File: src/rtl/ed_round_monitor.sv
// Bounds an error-distance evaluation round to ROUND samples, then captures the total and divides it serially to get the mean.
// Latency: res_valid rises ACC_W+1 edges after the final sample is accepted. Backpressure: result held until res_valid && res_ready.
module ed_round_monitor #(
    parameter int ROUND = 102400,
    parameter int CNT_W = 17,
    parameter int ACC_W = 148,
    parameter bit CONT  = 1'b0
) (
    input  logic             clk,
    input  logic             reset,
    input  logic             start,
    input  logic [ACC_W-1:0] acc_in,
    output logic             sample_ready,
    output logic             ed_reset,
    output logic             busy,
    output logic             res_valid,
    input  logic             res_ready,
    output logic [ACC_W-1:0] total_o,
    output logic [ACC_W-1:0] mean_o,
    output logic             ovf_o
);
    localparam int BIT_W = (ACC_W > 1) ? $clog2(ACC_W) : 1;
    localparam logic [CNT_W-1:0] LAST    = CNT_W'(ROUND - 1);
    localparam logic [ACC_W:0]   DIVISOR = (ACC_W + 1)'(ROUND);

    typedef enum logic [2:0] {IDLE, CLEAR, RUN, CAPTURE, DIVIDE, REPORT} state_t;

    state_t           state_q;
    logic [CNT_W-1:0] count_q;
    logic [ACC_W-1:0] prev_q;
    logic             ovf_q;
    logic [ACC_W-1:0] total_q;
    logic [ACC_W-1:0] mean_q;
    logic [ACC_W-1:0] quot_q;
    logic [ACC_W-1:0] rem_q;
    logic [BIT_W-1:0] bit_q;
    logic             sample_ready_q;
    logic             ed_reset_q;
    logic             busy_q;
    logic             res_valid_q;

    logic [ACC_W:0]   rem_sh;
    logic [ACC_W:0]   diff;
    logic             ge;
    logic [ACC_W-1:0] rem_d;
    logic [ACC_W-1:0] quot_d;
    logic             wrap;

    // Restoring step: the borrow out of the trial subtraction decides the quotient bit.
    always_comb begin
        rem_sh = {rem_q, quot_q[ACC_W-1]};
        diff   = rem_sh - DIVISOR;
        ge     = ~diff[ACC_W];
        rem_d  = ge ? diff[ACC_W-1:0] : rem_sh[ACC_W-1:0];
        quot_d = {quot_q[ACC_W-2:0], ge};
        wrap   = (acc_in < prev_q);
    end

    always_ff @(posedge clk or negedge reset) begin
        if (!reset) begin
            state_q        <= IDLE;
            count_q        <= '0;
            prev_q         <= '0;
            ovf_q          <= 1'b0;
            total_q        <= '0;
            mean_q         <= '0;
            quot_q         <= '0;
            rem_q          <= '0;
            bit_q          <= '0;
            sample_ready_q <= 1'b0;
            ed_reset_q     <= 1'b0;
            busy_q         <= 1'b0;
            res_valid_q    <= 1'b0;
        end else begin
            case (state_q)
                IDLE: begin
                    if (start) begin
                        state_q    <= CLEAR;
                        ed_reset_q <= 1'b1;
                        busy_q     <= 1'b1;
                    end
                end
                CLEAR: begin
                    ed_reset_q     <= 1'b0;
                    count_q        <= '0;
                    prev_q         <= '0;
                    ovf_q          <= 1'b0;
                    sample_ready_q <= 1'b1;
                    state_q        <= RUN;
                end
                RUN: begin
                    count_q <= count_q + 1'b1;
                    prev_q  <= acc_in;
                    if (wrap) ovf_q <= 1'b1;
                    if (count_q == LAST) begin
                        sample_ready_q <= 1'b0;
                        state_q        <= CAPTURE;
                    end
                end
                CAPTURE: begin
                    total_q <= acc_in;
                    quot_q  <= acc_in;
                    rem_q   <= '0;
                    bit_q   <= BIT_W'(ACC_W - 1);
                    prev_q  <= acc_in;
                    if (wrap) ovf_q <= 1'b1;
                    state_q <= DIVIDE;
                end
                DIVIDE: begin
                    quot_q <= quot_d;
                    rem_q  <= rem_d;
                    bit_q  <= bit_q - 1'b1;
                    if (bit_q == '0) begin
                        mean_q      <= quot_d;
                        res_valid_q <= 1'b1;
                        state_q     <= REPORT;
                    end
                end
                REPORT: begin
                    if (res_ready) begin
                        res_valid_q <= 1'b0;
                        if (CONT) begin
                            ed_reset_q <= 1'b1;
                            state_q    <= CLEAR;
                        end else begin
                            busy_q  <= 1'b0;
                            state_q <= IDLE;
                        end
                    end
                end
                default: begin
                    state_q        <= IDLE;
                    busy_q         <= 1'b0;
                    sample_ready_q <= 1'b0;
                    ed_reset_q     <= 1'b0;
                    res_valid_q    <= 1'b0;
                end
            endcase
        end
    end

    assign sample_ready = sample_ready_q;
    assign ed_reset     = ed_reset_q;
    assign busy         = busy_q;
    assign res_valid    = res_valid_q;
    assign total_o      = total_q;
    assign mean_o       = mean_q;
    assign ovf_o        = ovf_q;
endmodule

File: config.mk
export PLATFORM = asap7
export DESIGN_NAME = ed_round_monitor
export DESIGN_NICKNAME = d
export VERILOG_FILES = /design/src/rtl/ed_round_monitor.sv
export SDC_FILE = /design/constraint.sdc
export NUM_CORES = 2
export LEC_CHECK = 0
export ABC_CLOCK_PERIOD_IN_PS = 520
export BUFFER_PORTS_ARGS = -buffer_cell BUFx2_ASAP7_75t_R
export CAP_MARGIN = 20
export CORE_UTILIZATION = 60
export CORNER = TC
export DETAILED_ROUTE_END_ITERATION = 12
export GPL_TIMING_DRIVEN = 0
export PLACE_DENSITY = 0.83
export SLEW_MARGIN = 20
export SYNTH_ARGS = -nofsm -noshare
export SYNTH_HDL_FRONTEND = slang
export SYNTH_SLANG_ARGS = --single-unit
File: constraint.sdc
# times in ps, capacitances in fF
create_clock -name clk -period 520 [get_ports clk]
set_input_delay 26 -clock clk [delete_from_list [all_inputs] [get_ports clk]]
set_output_delay 26 -clock clk [all_outputs]
set_load 5 [all_outputs]
==> results.sh <==
export IMPL_wl_m3_mm=7.48
export IMPL_setup_worst_path_start="rem_q[35]"
export IMPL_gp_routability_congestion=0.607
export IMPL_arrival_ps=586
export IMPL_yosysMostFrequentCell="DFFASRHQNx1"
export IMPL_ys_ff_latch=773
export IMPL_grt_pass1_wl_mm=22.5
export IMPL_ant_nets=0
export IMPL_comb_power_share=0.687
export IMPL_setup_viol=0
export IMPL_worstPathCellList="AND4x1, AND4x1, AND5x2, AND4x1, XNOR2x2, BUFx6f, BUFx3, NAND2x1, XNOR2x2, OAI22x1"
export IMPL_yosysSeqAreaShare=0.511
export IMPL_drc=0
export IMPL_worstMarginPinSlew_ps=201
export IMPL_critPathMaxFanout=10
export IMPL_ir_worst_vdd_mv=16.4
export IMPL_nFillCells=4078
export IMPL_grtUsageTotal=0.161
export IMPL_drive_above_1_share=0.370
export IMPL_crit_top_cell="AND4x1"
export IMPL_reg2reg_from="rem_q[35]"
export IMPL_synth_top_area_share=0.511
export IMPL_vias_per_cell=7.76
export IMPL_ff_latch_area_sq_um=293
export IMPL_syn_avg_cell_area_sq_um=0.156
export IMPL_htreeDepth=2
export IMPL_status="finished clean"
export IMPL_num_rows=114
export IMPL_nets=5735
export IMPL_port_buffers=452
export IMPL_synthesis_area_sq_um=574
export IMPL_wl_per_cell_um=2.51
export IMPL_pre_cts_ws_ps=15.5
export IMPL_rrSetupSlack_ps=13
export IMPL_io_pins=453
export IMPL_slew_viol_final=0
export IMPL_synthCells=3670
export IMPL_final_area_sq_um=718
export IMPL_wl_m2_mm=4.25
export IMPL_leakagePower_nw=550
export IMPL_dp_hpwl_mm=9.99
export IMPL_synth_warnings=1
export IMPL_end_kind="flip-flop"
export IMPL_crit_family="simple AND/OR/NAND/NOR gates"
export IMPL_grt_max_degree=87
export IMPL_cpPeakStageDelay_ps=75
export IMPL_first_pass_iters=4
export IMPL_p_sw_mw=5.69
export IMPL_drt_iter0_drc=1528
export IMPL_fp_dieW_um=32.9
export IMPL_fin_skew_ps=13.0
export IMPL_power_frac_seq=0.216
export IMPL_start_kind="flip-flop"
export IMPL_powerDensity_mw_per_mm2=18400
export IMPL_hold_viol=0
export IMPL_netlist_top_cells_area="DFFASRHQNx1 (51%), OAI21x1 (6.6%), OA21x2 (5.8%)"
export IMPL_grt_setup_unrepaired="false"
export IMPL_r2r_end="rem_q[20]"
export IMPL_numCtsBuffers=42
export IMPL_area_delta_synth_final_pct=25.1
export IMPL_wl_mm=14.8
export IMPL_slowest_stage="DFFASRHQNx1"
export IMPL_p_int_mw=7.51
export IMPL_clockBufferDepth=3
export IMPL_fmax_mhz=1970
export IMPL_p_sw_frac=0.431
export IMPL_clk_pin_slew_worst_paths_ps=23
export IMPL_p_total_mw=13.2
export IMPL_fp_dieH_um=32.9
export IMPL_cts_tree="built"
export IMPL_multiInputGateArea_sq_um=242
export IMPL_dr_wl_m4_mm=2.26
export IMPL_crit_cells=10
export IMPL_dpl_cell_area_sq_um=654
export IMPL_timing_final_crit_period_ps=507
export IMPL_crit_type="flip-flop to flip-flop"
export IMPL_reg2reg_depth=10
export IMPL_hp_class="input port to flip-flop"
export IMPL_die_area_sq_mm=0.00108
export IMPL_cap_violations=0
export IMPL_grt_pass1_vias=41187
export IMPL_pwr_share_clk=0.096
export IMPL_cts_root_buf="BUFx8"
export IMPL_ys_flop_type="DFFASRHQNx1"
export IMPL_cts_resized=0
export IMPL_crit_end="rem_q[20]"
export IMPL_fin_ws_ps=12.6
export IMPL_synth_distinct_cells=44
export IMPL_clk_latency_ps=105
export IMPL_fin_crit_sh=0.976
export IMPL_initial_utilization=0.604
export IMPL_via_count=45799
export IMPL_postSynth_asyncResetShare=1.00
export IMPL_synthTopCellsByCount="DFFASRHQNx1 (773), INVx1 (505), NAND2x1 (346)"
export IMPL_core_area_sq_um=951
export IMPL_relSlewSlack=0.372
export IMPL_cp_data_required_time_ps=599
export IMPL_synth_area_leader_cell="DFFASRHQNx1"
export IMPL_antennaDiodeCount=0
export IMPL_cp_num_buf_inv=2
export IMPL_overflow=0
export IMPL_clock_sinks=773
[stage by stage]
step	setup TNS, ps	hold WS (ps)	instances	utilization
final	0	7.87	5902	0.755
after global placement	-680217	56.6	5180	0.683
after detailed placement	0	27.5	5191	0.688
after floorplan	0	4.84	4442	-
after CTS	0	0.260	5899	0.755
after global routing	0	1.18	5902	0.755
[power by group through the flow]
| stage | Clock [mW] | Sequential, mW | Combinational, mW |
|---|---|---|---|
| floorplan | 0 | 2.80 | 7.55 |
| global placement | 0 | 2.89 | 8.63 |
| detailed placement | 0 | 2.87 | 8.72 |
| CTS | 1.27 | 2.84 | 8.96 |
| global route | 1.32 | 2.89 | 9.35 |
| finish | 1.27 | 2.86 | 9.07 |
[layout by cell type, fill, tap and decap left out, types with 109 or more instances in the layout]
cell type,Yosys,final
XOR2x2,147,147
AND4x1,115,115
DFFASRHQNx1,773,773
TIEHIx1,1,773
OA21x2,326,326
BUFx2,219,1303
NAND2x1,346,346
INVx1,505,505
OAI22x1,109,109
OAI21x1,326,326
AO32x1,167,167
[sequential cells by signal (all words and copies together) (netlist names)]
name / flops
total_o: 148
quot_q: 148
bit_q: 8
count_q: 17
prev_q: 148
ovf_o: 1
state_q: 3
sample_ready: 1
mean_o: 148
ed_reset: 1
res_valid: 1
rem_q: 148
busy: 1
[final cells by class]
| type | count | area share |
|---|---|---|
| Sequential cell | 773 | 0.408 |
| Multi-Input combinational cell | 2167 | 0.337 |
| Timing Repair Buffer | 1097 | 0.117 |
| Tie cell | 773 | 0.0471 |
| Inverter | 505 | 0.0308 |
| Buffer | 224 | 0.0230 |
| Clock buffer | 54 | 0.0206 |
| Tap cell | 286 | 0.0116 |
| Clock inverter | 23 | 0.00408 |
[worst register-to-register path, stage delays in order, from the launching register on]
cell and delay (ps):
DFFASRHQNx1 75, AND4x1 53, AND4x1 53, AND5x2 59, AND4x1 44, XNOR2x2 53
BUFx6f 33, BUFx3 33, NAND2x1 29, XNOR2x2 39, OAI22x1 14
[worst min path at each step]
stage	startpoint	endpoint	slack (ps)	cells past startpoint
2_1_floorplan	reset	bit_q[0]	5	0
3_3_place_gp	total_o[113]	total_o[113]	57	1
3_5_place_dp	reset	mean_o[106]	28	1
4_1_cts	acc_in[114]	total_o[114]	0.3	6
5_1_grt	acc_in[105]	prev_q[105]	1	5
6_report	acc_in[58]	total_o[58]	8	6
[metal layers]
metal | track usage | part of all wire | vias to the layer above
M1 | - | - | 15750
M2 | 0.367 | 0.29 | 24765
M3 | 0.338 | 0.51 | 4586
M4 | 0.0371 | 0.15 | 676
M5 | 0.0480 | 0.052 | 20
M6 | 0 | 0.0020 | 2
M7 | 0.000618 | 0.00041 | -
[logic make-up after synthesis]
| group | Yosys count | synth area share |
|---|---|---|
| AOI/OAI and AO/OA | 1137 | 0.230 |
| xor gates and xnor gates | 186 | 0.0521 |
| adders and majority gates | 31 | 0.00709 |
| buffers and inverters | 729 | 0.0672 |
| DFF | 773 | 0.511 |
| other | 1 | 0.0000762 |
| and+or+nand+nor | 813 | 0.133 |
[what timing repair did]
action,in CTS,in global routing
setup buffers,0,3
endpoints found under the hold margin,621,0
setup endpoints to repair,0,2
hold buffers,631,0
Power figures use the tool's default switching activity.
